$ cat src/rtl/adder_pkg.sv
// Shared helpers for the pipelined adder/subtractor: operand conditioning,
// signed-overflow detection and parameter legality.
package adder_pkg;

  // Subtraction is A + ~B + 1, so B is inverted bitwise and the incoming
  // carry is flipped (borrow-in 1 becomes carry-in 0).
  function automatic logic eff_b_bit(input logic b, input logic sub);
    return b ^ sub;
  endfunction

  function automatic logic eff_cin(input logic carry, input logic sub);
    return carry ^ sub;
  endfunction

  function automatic logic signed_ovf(input logic a_msb, input logic b_msb, input logic s_msb);
    return (a_msb == b_msb) && (s_msb != a_msb);
  endfunction

  function automatic bit params_legal(input int width, input int chunk);
    return (chunk >= 2) && (width >= chunk) && ((width % chunk) == 0);
  endfunction

endpackage

$ cat src/rtl/cla_chunk.sv
// One CHUNK-bit carry-lookahead slice: every carry is a flat sum of
// generate terms qualified by the propagates above them.
module cla_chunk #(
  parameter int CHUNK = 8
) (
  input  logic [CHUNK-1:0] i_a,
  input  logic [CHUNK-1:0] i_b,
  input  logic             i_cin,
  output logic [CHUNK-1:0] o_sum,
  output logic             o_cout
);

  logic [CHUNK-1:0] w_g;
  logic [CHUNK-1:0] w_p;
  logic [CHUNK:0]   w_c;
  logic             w_term;

  assign w_g = i_a & i_b;
  assign w_p = i_a ^ i_b;

  always_comb begin
    w_c    = '0;
    w_term = 1'b0;
    w_c[0] = i_cin;
    for (int i = 0; i < CHUNK; i++) begin
      w_term = i_cin;
      for (int m = 0; m <= i; m++) w_term = w_term & w_p[m];
      w_c[i+1] = w_term;
      for (int j = 0; j <= i; j++) begin
        w_term = w_g[j];
        for (int m = j + 1; m <= i; m++) w_term = w_term & w_p[m];
        w_c[i+1] = w_c[i+1] | w_term;
      end
    end
  end

  assign o_sum  = w_p ^ w_c[CHUNK-1:0];
  assign o_cout = w_c[CHUNK];

endmodule

$ cat src/rtl/pipelined_adder_sub.sv
// Fully pipelined adder/subtractor: an input register followed by one
// carry-lookahead chunk per stage, with a single global stall.
module pipelined_adder_sub
  import adder_pkg::*;
#(
  parameter int WIDTH = 32,
  parameter int CHUNK = 8
) (
  input  logic             clock,
  input  logic             reset_n,
  input  logic             in_valid,
  output logic             in_ready,
  input  logic [WIDTH-1:0] in_a,
  input  logic [WIDTH-1:0] in_b,
  input  logic             in_sub,
  input  logic             in_carry,
  output logic             out_valid,
  input  logic             out_ready,
  output logic [WIDTH-1:0] out_sum,
  output logic             out_carry,
  output logic             out_overflow
);

  localparam int STAGES = WIDTH / CHUNK;

  if (!params_legal(WIDTH, CHUNK)) begin : g_bad_params
    $error("pipelined_adder_sub: WIDTH must be a multiple of CHUNK and CHUNK >= 2");
  end

  // Index k holds what stage k has registered; stage 0 is the input register.
  logic [WIDTH-1:0] r_a [0:STAGES-1];
  logic [WIDTH-1:0] r_b [0:STAGES-1];
  logic [WIDTH-1:0] r_s [1:STAGES];
  logic             r_c [0:STAGES];
  logic             r_v [0:STAGES];
  logic             r_ovf;

  logic             w_advance;
  logic [WIDTH-1:0] w_b_eff;

  assign w_advance = !r_v[STAGES] || out_ready;

  always_comb begin
    w_b_eff = '0;
    for (int i = 0; i < WIDTH; i++) w_b_eff[i] = eff_b_bit(in_b[i], in_sub);
  end

  always_ff @(posedge clock) begin
    if (!reset_n) begin
      r_v[0] <= 1'b0;
      r_c[0] <= 1'b0;
      r_a[0] <= '0;
      r_b[0] <= '0;
    end else if (w_advance) begin
      r_v[0] <= in_valid;
      r_c[0] <= eff_cin(in_carry, in_sub);
      r_a[0] <= in_a;
      r_b[0] <= w_b_eff;
    end
  end

  for (genvar k = 1; k <= STAGES; k++) begin : g_stage
    localparam int LO = (k - 1) * CHUNK;

    logic [CHUNK-1:0] w_chunk_sum;
    logic             w_chunk_cout;
    logic [WIDTH-1:0] w_sum_prev;
    logic [WIDTH-1:0] w_sum_next;

    cla_chunk #(.CHUNK(CHUNK)) u_cla (
      .i_a   (r_a[k-1][LO +: CHUNK]),
      .i_b   (r_b[k-1][LO +: CHUNK]),
      .i_cin (r_c[k-1]),
      .o_sum (w_chunk_sum),
      .o_cout(w_chunk_cout)
    );

    if (k == 1) begin : g_first
      assign w_sum_prev = '0;
    end else begin : g_chain
      assign w_sum_prev = r_s[k-1];
    end

    always_comb begin
      w_sum_next              = w_sum_prev;
      w_sum_next[LO +: CHUNK] = w_chunk_sum;
    end

    always_ff @(posedge clock) begin
      if (!reset_n) begin
        r_v[k] <= 1'b0;
        r_c[k] <= 1'b0;
        r_s[k] <= '0;
      end else if (w_advance) begin
        r_v[k] <= r_v[k-1];
        r_c[k] <= w_chunk_cout;
        r_s[k] <= w_sum_next;
      end
    end

    if (k < STAGES) begin : g_fwd
      always_ff @(posedge clock) begin
        if (!reset_n) begin
          r_a[k] <= '0;
          r_b[k] <= '0;
        end else if (w_advance) begin
          r_a[k] <= r_a[k-1];
          r_b[k] <= r_b[k-1];
        end
      end
    end else begin : g_last
      // The top chunk is resolved here, so the sign bits are all available.
      always_ff @(posedge clock) begin
        if (!reset_n) begin
          r_ovf <= 1'b0;
        end else if (w_advance) begin
          r_ovf <= signed_ovf(r_a[k-1][WIDTH-1], r_b[k-1][WIDTH-1], w_chunk_sum[CHUNK-1]);
        end
      end
    end
  end

  assign in_ready     = w_advance;
  assign out_valid    = r_v[STAGES];
  assign out_sum      = r_s[STAGES];
  assign out_carry    = r_c[STAGES];
  assign out_overflow = r_ovf;

endmodule
$ cat config.mk
export PLATFORM = ihp-sg13g2
export DESIGN_NAME = pipelined_adder_sub
export DESIGN_NICKNAME = d
export VERILOG_FILES = /design/src/rtl/adder_pkg.sv /design/src/rtl/cla_chunk.sv /design/src/rtl/pipelined_adder_sub.sv
export SDC_FILE = /design/constraint.sdc
export NUM_CORES = 1
export LEC_CHECK = 0
export ABC_CLOCK_PERIOD_IN_PS = 2500
export BUFFER_PORTS_ARGS = -buffer_cell sg13g2_buf_2
export CAP_MARGIN = 20
export CORE_UTILIZATION = 55
export DETAILED_ROUTE_END_ITERATION = 7
export PLACE_DENSITY = 0.84
export RECOVER_POWER = 100
export SLEW_MARGIN = 20
export SYNTH_ARGS = -nofsm -noshare
export SYNTH_HDL_FRONTEND = slang
export SYNTH_SLANG_ARGS = --single-unit
$ cat constraint.sdc
create_clock -name clock -period 2.5 [get_ports clock]
set_input_delay 0.25 -clock clock [delete_from_list [all_inputs] [get_ports clock]]
set_output_delay 0.25 -clock clock [all_outputs]
set_load 0.005 [all_outputs]
==> summary.txt, run 1 <==
Clock network
  – Post_cts resized: 0
  – H-tree depth: 3
  – CTS root buffer: buf_8
  – CTS sink count: 251
  – CTS max path bufs: 3
  – Clock input transition at the sequential cells of the worst setup and hold paths: 0.02 ns
  – Cts hold-fix bufs: 0
  – CTS tree: built
  – Skew-Pair Late Insertion Delay: 0.29 ns
  – CTS buffer count: 41
  – Post-CTS setup buffers: 0

Critical path
  – Max incr delay on CP: 0.22 ns
  – Worst setup path end: r_b[0][27]$_SDFFCE_PN0P_
  – Most frequent cell on the critical path: buf_1
  – Crit-path slowest cell: buf_1
  – CP cell instances: nor2b_1 -> buf_1 -> buf_1 -> buf_1 -> buf_1 -> buf_1 -> nor2_1 -> nor3_1
  – Crit path max-delay family: buffers and inverters
  – Worst reg2reg path depth: 8
  – Critical path origin: r_v[4]$_DFF_P_
  – Worst path depth: 8
  – Critical Path RT: 2.66 ns
  – Crit. End Element: flop
  – Critical R2R Launch: r_v[4]$_DFF_P_
  – Critical R2R Capture: r_b[0][27]$_SDFFCE_PN0P_
  – CP arrival: 1.72 ns
  – WS Path Type: reg2reg
  – Max FO, Critical Path: 8
  – Crit start category: flop
  – FF-to-FF setup slack: 0.93 ns
  – Critical path buffer and inverter count: 5

Synthesis
  – Prevailing post-synth register cell: dfrbpq_1
  – Synth top area cells: dfrbpq_1 56%, nand2_1 13%, a21oi_1 9.0%, nor2_1 3.8%, xnor2_1 3.0%
  – Count of state elements after synthesis: 251
  – Yosys cell types: 35
  – Yosys top cell area share: 0.560
  – Synth Warn #: 3
  – Cell with the most instances after synthesis: nand2_1
  – Commonest cells post-synth: 393 x nand2_1, 251 x dfrbpq_1, 219 x a21oi_1, 114 x nor2_1, 68 x buf_1
  – Post-Syn Instances: 1357
  – Sequential fraction of the synthesis area: 0.560
  – Syn Area/Cell: 16.2 um2
  – Largest area contributor in the netlist: dfrbpq_1
  – Synthesized cell area: 22000 um2

GRT
  – Number of global-route vias before repair: 10000
  – Total gr overflow: 0
  – Largest net degree at the start of global routing: 9
  – Gr usage total: 0.0893
  – First-pass GRT wire length: 60800 um
  – Antenna violations before repair: 0

Drt
  – Wire length on Metal4: 792 um
  – Routed vias: 9640
  – # DRC: 0
  – Drt wl/cell: 21.0 um
  – Avg Vias per Cell: 5.43
  – DR WL Metal3: 15700 um
  – Antenna-violating nets left: 0
  – Routed Wire Length: 37200 um
  – Initial DRT Pass Iterations: 4
  – Iter 0 DRT Violations: 501
  – Metal2 Routed Length: 20800 um

STA
  – Shortest period the worst path allows: 1.57 ns
  – Worst Skew: 0.00315 ns
  – Slew Viols, Final: 0
  – Unrepaired setup endpoints after global routing: false
  – TNS Setup: 0 ns
  – Max-fanout violation count: 0
  – Worst Tran Pin Value: 0.483 ns
  – Relative slew slack: 0.807
  – Max Clock Freq: 638 MHz
  – Final Hold Viols: 0
  – Fin Hold WS: 0.138 ns
  – Setup violations, final: 0
  – Tcrit/Tclk final: 0.627

Floorplanning
  – Die H: 235 um
  – Tap Cells: 0
  – Core Region: 39200 um2
  – Initial Util: 0.561
  – Row cnt: 52
  – Die width: 235 um
  – Die area: 55200 um2
  – IO Pins: 106

Outcome
  – Status: finished clean

Placed design
  – Routability congestion estimate: 0.506
  – Post-DP HPWL: 28600 um
  – IO Port Bufs: 105

Power and ir drop
  – Leakage: 933 nW
  – VDD IR-drop max: 0.0102 V
  – Power per cell area: 358 nW/um2

Layout
  – Share of layout cells above drive strength 1: 0.0670
  – Nets@finish: 1847
  – Diode count: 0
  – Area grow syn2layout: 20.3%

Min path
  – Min-delay worst type: in2reg

Flow run
  – Max cap viols: 0
final cells by class:
class / count / area [um2]
clock buffer: 42 / 1710
fill: 1913 / 12700
inverter: 10 / 54.4
multi-input combinational: 989 / 8750
sequential: 251 / 12300
tie: 251 / 1820
timing repair buffer: 233 / 1820
placed cells by master, fill, tap and decap left out:
| master | count |
|---|---|
| nand2_1 | 393 |
| dfrbpq_1 | 251 |
| tiehi | 251 |
| a21oi_1 | 219 |
| buf_1 | 163 |
| nor2_1 | 115 |
| buf_2 | 70 |
| nor3_1 | 47 |
| xnor2_1 | 45 |
| xor2_1 | 43 |
| o21ai_1 | 35 |
| buf_16 | 33 |
| a21o_1 | 16 |
| or2_1 | 12 |
| inv_1 | 10 |
| and2_1 | 10 |
| a221oi_1 | 9 |
| buf_8 | 9 |
| nand3_1 | 8 |
| a22oi_1 | 6 |
| nor4_1 | 5 |
| nand2b_1 | 4 |
| and3_1 | 4 |
| a21o_2 | 3 |
| nand4_1 | 3 |
| nand3b_1 | 3 |
| or3_1 | 2 |
| nor2b_1 | 1 |
| or2_2 | 1 |
| nor2_2 | 1 |
| or4_1 | 1 |
| mux2_1 | 1 |
| mux2_2 | 1 |
| a21oi_2 | 1 |
report_power, final:
| part | switching, mW | internal, mW |
|---|---|---|
| Combinational | 0.248 | 0.167 |
| Clock | 1.14 | 2.18 |
| Sequential | 0.0823 | 5.66 |
| Total | 1.47 | 8.01 |
sequential cells by signal, summed over array words and instances, names as in the netlist:
signal        cells
out_overflow      1
r_v               5
r_c               5
r_b              80
r_a              80
r_s              80
logic make-up after synthesis:
logic type | Yosys count | share of synthesized area
multiplexers | 2 | 0.00173
flip-flops | 251 | 0.560
XOR/XNOR | 88 | 0.0581
buffers and inverters | 116 | 0.0419
AO/OA/AOI/OAI | 289 | 0.126
other | 1 | 0.000330
AND/OR/NAND/NOR | 610 | 0.213
worst min path at each step:
| stage | endpoint | depth (start not counted) | startpoint | slack (ns) |
|---|---|---|---|---|
| 2_1_floorplan | r_s[0][115]$_SDFFCE_PN0P_ | 2 | r_s[0][115]$_SDFFCE_PN0P_ | 0.27 |
| 3_3_place_gp | r_s[0][64]$_SDFFCE_PN0P_ | 2 | r_s[0][64]$_SDFFCE_PN0P_ | 0.28 |
| 3_5_place_dp | r_s[0][134]$_SDFFCE_PN0P_ | 2 | r_s[0][134]$_SDFFCE_PN0P_ | 0.28 |
| 4_1_cts | r_a[0][4]$_SDFFCE_PN0P_ | 3 | in_a[4] | 0.12 |
| 5_1_grt | r_a[0][4]$_SDFFCE_PN0P_ | 3 | in_a[4] | 0.11 |
| 6_report | r_a[0][4]$_SDFFCE_PN0P_ | 3 | in_a[4] | 0.14 |
per-layer routing:
layer / vias up / share of wire / track usage
Metal1: 5244 / - / -
Metal2: 4240 / 0.56 / 0.229
Metal3: 156 / 0.42 / 0.136
Metal4: 0 / 0.021 / 0.00103
Metal5: - / 0 / 0
tightest hold or removal path: cells and delay by family:
kind                   cells  cell delay, ns
AND/OR/NAND/NOR            1            0.03
AO/OA/AOI/OAI              1            0.05
buffers and inverters      1            0.06
per-stage QoR:
step	area (um2)	instances	total power, mW	worst slack, ns	util
3_5_place_dp	24800	1734	6.19	0.895	0.634
3_3_place_gp	24800	1734	6.18	0.928	0.634
5_1_grt	26400	1776	9.72	0.765	0.675
4_1_cts	26500	1776	9.51	0.979	0.678
6_report	26400	1776	9.48	0.933	0.675
2_1_floorplan	23800	1607	6.05	1.31	-
(Power assumes the default switching activity.)
==> run 2: changes to the inputs <==
ABC_CLOCK_PERIOD_IN_PS = 1400   (was 2500)
CORE_UTILIZATION = 54   (was 55)
PLACE_DENSITY = 0.86   (was 0.84)
clock period = 1.4 ns   (was 2.5 ns; I/O delays follow)
==> summary.txt, run 2 (same netlist as run 1, synthesis figures left out) <==
Layout
  – Share of layout cells above drive strength 1: 0.0766 (+0.00962)
  – Area grow syn2layout: 21.8%
  – Most common cell after layout, fill and taps aside: nand2_1
  – Nets@finish: 1872 (+1.4%)
  – Post-Layout Cell Count: 1801 (+1.4%)
  – Largest regs: r_a: 80 flops, r_b: 80 flops, r_s: 80 flops
  – Diode count: 0 (unchanged)
  – Most frequent cells in the layout: 393 x nand2_1, 251 x dfrbpq_1, 251 x tiehi

Floorplanning
  – IO Pins: 106 (unchanged)
  – Die H: 237 um (+0.79%)
  – Die area: 56000 um2 (+1.6%)
  – Initial Util: 0.556 (-0.00536)
  – Die width: 237 um (+0.79%)
  – Row cnt: 52 (unchanged)
  – Tap Cells: 0 (unchanged)
  – Core Region: 39500 um2 (+0.96%)

Critical path
  – Critical Path RT: 1.56 ns (-1.10 ns)
  – Crit. End Element: flop
  – CP arrival: 1.48 ns (-0.24 ns)
  – Crit start category: flop
  – WS Path Type: reg2reg
  – Max FO, Critical Path: 5 (-3)

Clock network
  – CTS buffer count: 41 (unchanged)
  – Skew-Pair Late Insertion Delay: 0.29 ns (about the same)
  – Clock input transition at the sequential cells of the worst setup and hold paths: 0.03 ns (about the same)
  – CTS max path bufs: 3 (unchanged)
  – CTS tree: built
  – CTS sink count: 251 (unchanged)
  – H-tree depth: 3 (unchanged)
  – CTS root buffer: buf_8

Drt
  – Avg Vias per Cell: 5.58 (+2.8%)
  – Iter 0 DRT Violations: 666 (+33%)
  – Antenna-violating nets left: 0 (unchanged)
  – Initial DRT Pass Iterations: 5 (+1)
  – # DRC: 0 (unchanged)
  – Routed Wire Length: 39700 um (+6.6%)
  – Routed vias: 10000 (+4.2%)
  – Drt wl/cell: 22.0 um (+5.2%)

STA
  – Final WS setup: 0.0825 ns (-0.850 ns)
  – Final Hold Viols: 0 (unchanged)
  – Worst Skew: 0.0131 ns (+0.00991 ns)
  – TNS Setup: 0 ns (unchanged)
  – Relative slew slack: 0.903 (+0.0955)
  – Setup violations, final: 0 (unchanged)
  – Tcrit/Tclk final: 0.941 (+0.314)
  – Worst Tran Pin Value: 0.244 ns (-0.239 ns)
  – Slew Viols, Final: 0 (unchanged)
  – Max-fanout violation count: 0 (unchanged)
  – Shortest period the worst path allows: 1.32 ns (-0.250 ns)
  – Max Clock Freq: 759 MHz (+19%)
  – Unrepaired setup endpoints after global routing: false

GRT
  – Largest net degree at the start of global routing: 9 (unchanged)
  – First-pass GRT wire length: 64100 um (+5.4%)
  – Gr usage total: 0.0937 (+0.00444)
  – Number of global-route vias before repair: 10200 (+1.9%)
  – Total gr overflow: 0 (unchanged)
  – Antenna violations before repair: 0 (unchanged)

Placed design
  – Pre-CTS WS: 0.0445 ns (-0.850 ns)
  – Post-DP HPWL: 30500 um (+6.7%)
  – IO Port Bufs: 105 (unchanged)
  – Routability congestion estimate: 0.502 (-0.93%)
  – DP Cell Count: 1753 (+1.1%)

Power and ir drop
  – Leakage: 940 nW (+0.81%)
  – Total power: 17.0 mW (+79%)
  – Power per cell area: 633 nW/um2 (+77%)
  – VDD IR-drop max: 0.00925 V (-9.6%)

Flow run
  – Max cap viols: 0 (unchanged)

Min path
  – Min-delay worst type: in2reg

Outcome
  – Status: finished clean
==> run 2: changes by cell type in the layout (fill, tap and decap cells not counted), moves of 3 or more <==
cell	change
buf_2	+8
buf_1	+7
buf_4	+4
buf_8	+3
dlygate4sd3_1	+3
==> run 2: per-stage QoR <==
stage / utilization / hold slack [ns] / instance area, um2
2_1_floorplan: - / 0.250 / 23800
3_3_place_gp: 0.633 / 0.281 / 25000
3_5_place_dp: 0.633 / 0.283 / 25000
4_1_cts: 0.677 / 0.00170 / 26800
5_1_grt: 0.677 / 0.000603 / 26800
6_report: 0.677 / 0.0281 / 26800
==> run 2: layer usage <==
metal,global-route usage,wire (um),up-vias
Metal1,-,-,5289
Metal3,0.133,15800,268
Metal4,0.00240,1620,0
Metal2,0.252,22300,4489
Metal5,0,0,-
==> run 2: critical path, cell delays in order (launching register included) <==
cell and delay (ns):
dfrbpq_1 0.22, a21o_2 0.14, a22oi_1 0.14, or4_1 0.25, a22oi_1 0.16, mux2_2 0.22
a21oi_2 0.07
==> run 2: final cells by class <==
type | count | area, um2
multi-input cells | 989 | 8750
inverters | 10 | 59.9
clock buffers | 42 | 1710
repair buffers | 258 | 2120
fillers | 1921 | 12800
tie cells | 251 | 1820
flip-flops and latches | 251 | 12300
==> run 2: path summary, 6_finish.rpt <==
kind	slack [ns]	to	start	cells past startpoint
worst max-delay path	0.08	out_overflow$_SDFFE_PN0P_	r_c[3]$_DFFE_PP_	6
worst min-delay path	0.03	r_a[0][10]$_SDFFCE_PN0P_	in_a[10]	3
worst max register to register	0.08	out_overflow$_SDFFE_PN0P_	r_c[3]$_DFFE_PP_	6
worst min register to register	0.29	r_s[0][134]$_SDFFCE_PN0P_	r_s[0][134]$_SDFFCE_PN0P_	2
==> run 2: timing repair <==
item | in CTS | in global routing
endpoints found under the setup margin | 4 | 1
hold buffers | 1 | 2
endpoints found under the hold margin | 1 | 2
setup buffers | 1 | 2
resized for setup | 1 | 1
pin swaps | 1 | 0
==> run 2: report_power, final <==
part / internal, mW / total [mW] / switching [mW]
Clock: 3.89 / 5.91 / 2.02
Combinational: 0.310 / 0.768 / 0.458
Sequential: 10.1 / 10.3 / 0.153
==> run 3: changes to the inputs <==
CORE_UTILIZATION = 45   (was 54)
PLACE_DENSITY = 0.74   (was 0.86)
==> summary.txt, run 3 (same netlist as run 1, synthesis figures left out) <==
Critical path
  – Most frequent cell on the critical path: a22oi_1
  – Crit. End Element: flop
  – Critical Path RT: 1.57 ns (about the same)
  – Max FO, Critical Path: 5 (unchanged)
  – CP arrival: 1.47 ns (about the same)
  – CP cell instances: a21o_2 -> a22oi_1 -> or4_1 -> a22oi_1 -> mux2_2 -> a21oi_2
  – Max incr delay on CP: 0.25 ns (about the same)
  – Crit-path slowest cell: or4_1
  – Crit start category: flop
  – WS Path Type: reg2reg

Min path
  – Min-delay worst type: in2reg

STA
  – Worst Skew: 0.00892 ns (-0.00414 ns)
  – Worst Tran Pin Value: 0.229 ns (-0.0149 ns)
  – Max Clock Freq: 768 MHz (+1.2%)
  – Final WS setup: 0.0984 ns (+0.0159 ns)
  – Final Hold Viols: 0 (unchanged)
  – Slew Viols, Final: 0 (unchanged)
  – TNS Setup: 0 ns (unchanged)
  – Setup violations, final: 0 (unchanged)
  – Unrepaired setup endpoints after global routing: false
  – Tcrit/Tclk final: 0.930 (-0.0113)
  – Shortest period the worst path allows: 1.30 ns (-0.0159 ns)
  – Relative slew slack: 0.909 (+0.00596)
  – Max-fanout violation count: 0 (unchanged)

Floorplanning
  – Core Region: 48300 um2 (+22%)
  – IO Pins: 106 (unchanged)
  – Tap Cells: 0 (unchanged)
  – Row cnt: 58 (+12%)
  – Die width: 256 um (+8.1%)
  – Initial Util: 0.455 (-0.101)
  – Die area: 65500 um2 (+17%)
  – Die H: 256 um (+8.1%)

Placed design
  – Routability congestion estimate: 0.498 (-0.70%)
  – Pre-CTS WS: 0.104 ns (+0.0598 ns)
  – IO Port Bufs: 105 (unchanged)
  – Post-DP HPWL: 30000 um (-1.7%)

Power and ir drop
  – Psw: 2.62 mW (-0.62%)
  – Sw frac: 0.155 (-0.000797)
  – Seq pwr share: 0.606 (about the same)
  – Clk pwr share: 0.349 (about the same)
  – VDD IR-drop max: 0.00980 V (+6.0%)
  – Combinational power share: 0.044 (about the same)
  – Power per cell area: 631 nW/um2 (-0.33%)
  – P_int: 14.3 mW (about the same)
  – Leakage: 1480 nW (+57%)

GRT
  – Gr usage total: 0.0763 (-0.0174)
  – Largest net degree at the start of global routing: 9 (unchanged)
  – Antenna violations before repair: 0 (unchanged)
  – Total gr overflow: 0 (unchanged)
  – Number of global-route vias before repair: 9872 (-3.5%)
  – First-pass GRT wire length: 61100 um (-4.6%)

Outcome
  – Status: finished clean

Clock network
  – H-tree depth: 3 (unchanged)
  – CTS tree: built
  – CTS sink count: 251 (unchanged)
  – CTS max path bufs: 3 (unchanged)
  – CTS root buffer: buf_8
  – Clock input transition at the sequential cells of the worst setup and hold paths: 0.03 ns (about the same)
  – CTS buffer count: 41 (unchanged)
  – Cts hold-fix bufs: 0 (-1)
  – Skew-Pair Late Insertion Delay: 0.29 ns (about the same)

Layout
  – Nets@finish: 1874 (+0.11%)
  – Most common cell after layout, fill and taps aside: nand2_1
  – Largest regs: r_a: 80 flops, r_b: 80 flops, r_s: 80 flops
  – Share of layout cells above drive strength 1: 0.0826 (+0.00602)
  – Diode count: 0 (unchanged)
  – Most frequent cells in the layout: 393 x nand2_1, 251 x dfrbpq_1, 251 x tiehi
  – Area grow syn2layout: 22.1%

Drt
  – Initial DRT Pass Iterations: 4 (-1)
  – Wire length on Metal4: 808 um (-50%)
  – Drt wl/cell: 21.1 um (-4.5%)
  – Antenna-violating nets left: 0 (unchanged)
  – Metal2 Routed Length: 21700 um (-2.7%)
  – Avg Vias per Cell: 5.31 (-4.8%)
  – Iter 0 DRT Violations: 388 (-42%)
  – DR WL Metal3: 15500 um (-2.0%)
  – Routed vias: 9579 (-4.6%)
  – Routed Wire Length: 38000 um (-4.4%)
  – # DRC: 0 (unchanged)

Flow run
  – Max cap viols: 0 (unchanged)
run 3: cell count changes in the layout (fill, tap and decap cells not counted):
| cell | previous run | this run |
|---|---|---|
| buf_2 | 78 | 86 |
| buf_1 | 170 | 164 |
| buf_8 | 12 | 16 |
| dlygate4sd3_1 | 3 | 0 |
| buf_4 | 4 | 3 |
run 3: final timing paths:
path                                                start                         to  slack, ns  depth (start not counted)
worst max-delay path             r_b[3][24]$_SDFFCE_PN0P_  out_overflow$_SDFFE_PN0P_        0.1                          6
worst max register to register   r_b[3][24]$_SDFFCE_PN0P_  out_overflow$_SDFFE_PN0P_        0.1                          6
worst min-delay path                             in_a[10]   r_a[0][10]$_SDFFCE_PN0P_       0.03                          3
worst min register to register  r_s[0][115]$_SDFFCE_PN0P_  r_s[0][115]$_SDFFCE_PN0P_       0.28                          2
run 3: timing repair:
action / in CTS / in global routing
setup endpoints to repair: 1 / 1
setup buffers: 0 / 1
gates resized for setup: 1 / 1
run 3: power groups by stage:
stage	logic [mW]	registers, mW	clock network, mW
after CTS	0.751	10.3	5.99
after global routing	0.858	10.3	6.26
after detailed placement	0.745	10.3	0
after floorplan	0.533	10.3	0
final	0.750	10.3	5.92
after global placement	0.727	10.3	0
run 3: area by class of cell:
cell class	instances	area [um2]
Clock buffer	42	1710
Fill cell	2645	21500
Inverter	10	59.9
Multi-Input combinational cell	989	8750
Sequential cell	251	12300
Tie cell	251	1820
Timing Repair Buffer	260	2180
run 3: routing by layer:
metal   global-route usage  vias up  part of all wire
Metal1                   -     5302                 -
Metal2               0.201     4184              0.57
Metal3               0.112       91              0.41
Metal4             0.00126        2             0.021
Metal5                   0        -                 0
run 3: worst max-delay path, delay by kind of cell, from the launching register on:
kind	cells	cell delay, ns
AOI/OAI and AO/OA	4	0.49
DFF	1	0.22
muxes	1	0.23
and+or+nand+nor	1	0.25
run 3: per-stage QoR:
stage | area, um2 | hold slack (ns) | utilization | instances | power [mW]
after floorplan | 23800 | 0.250 | - | 1607 | 10.8
after global placement | 25300 | 0.280 | 0.523 | 1759 | 11.1
after detailed placement | 25300 | 0.281 | 0.523 | 1760 | 11.1
after CTS | 27000 | 0.00309 | 0.559 | 1802 | 17.0
after global routing | 26800 | 0.000846 | 0.555 | 1803 | 17.4
final | 26800 | 0.0273 | 0.555 | 1803 | 16.9
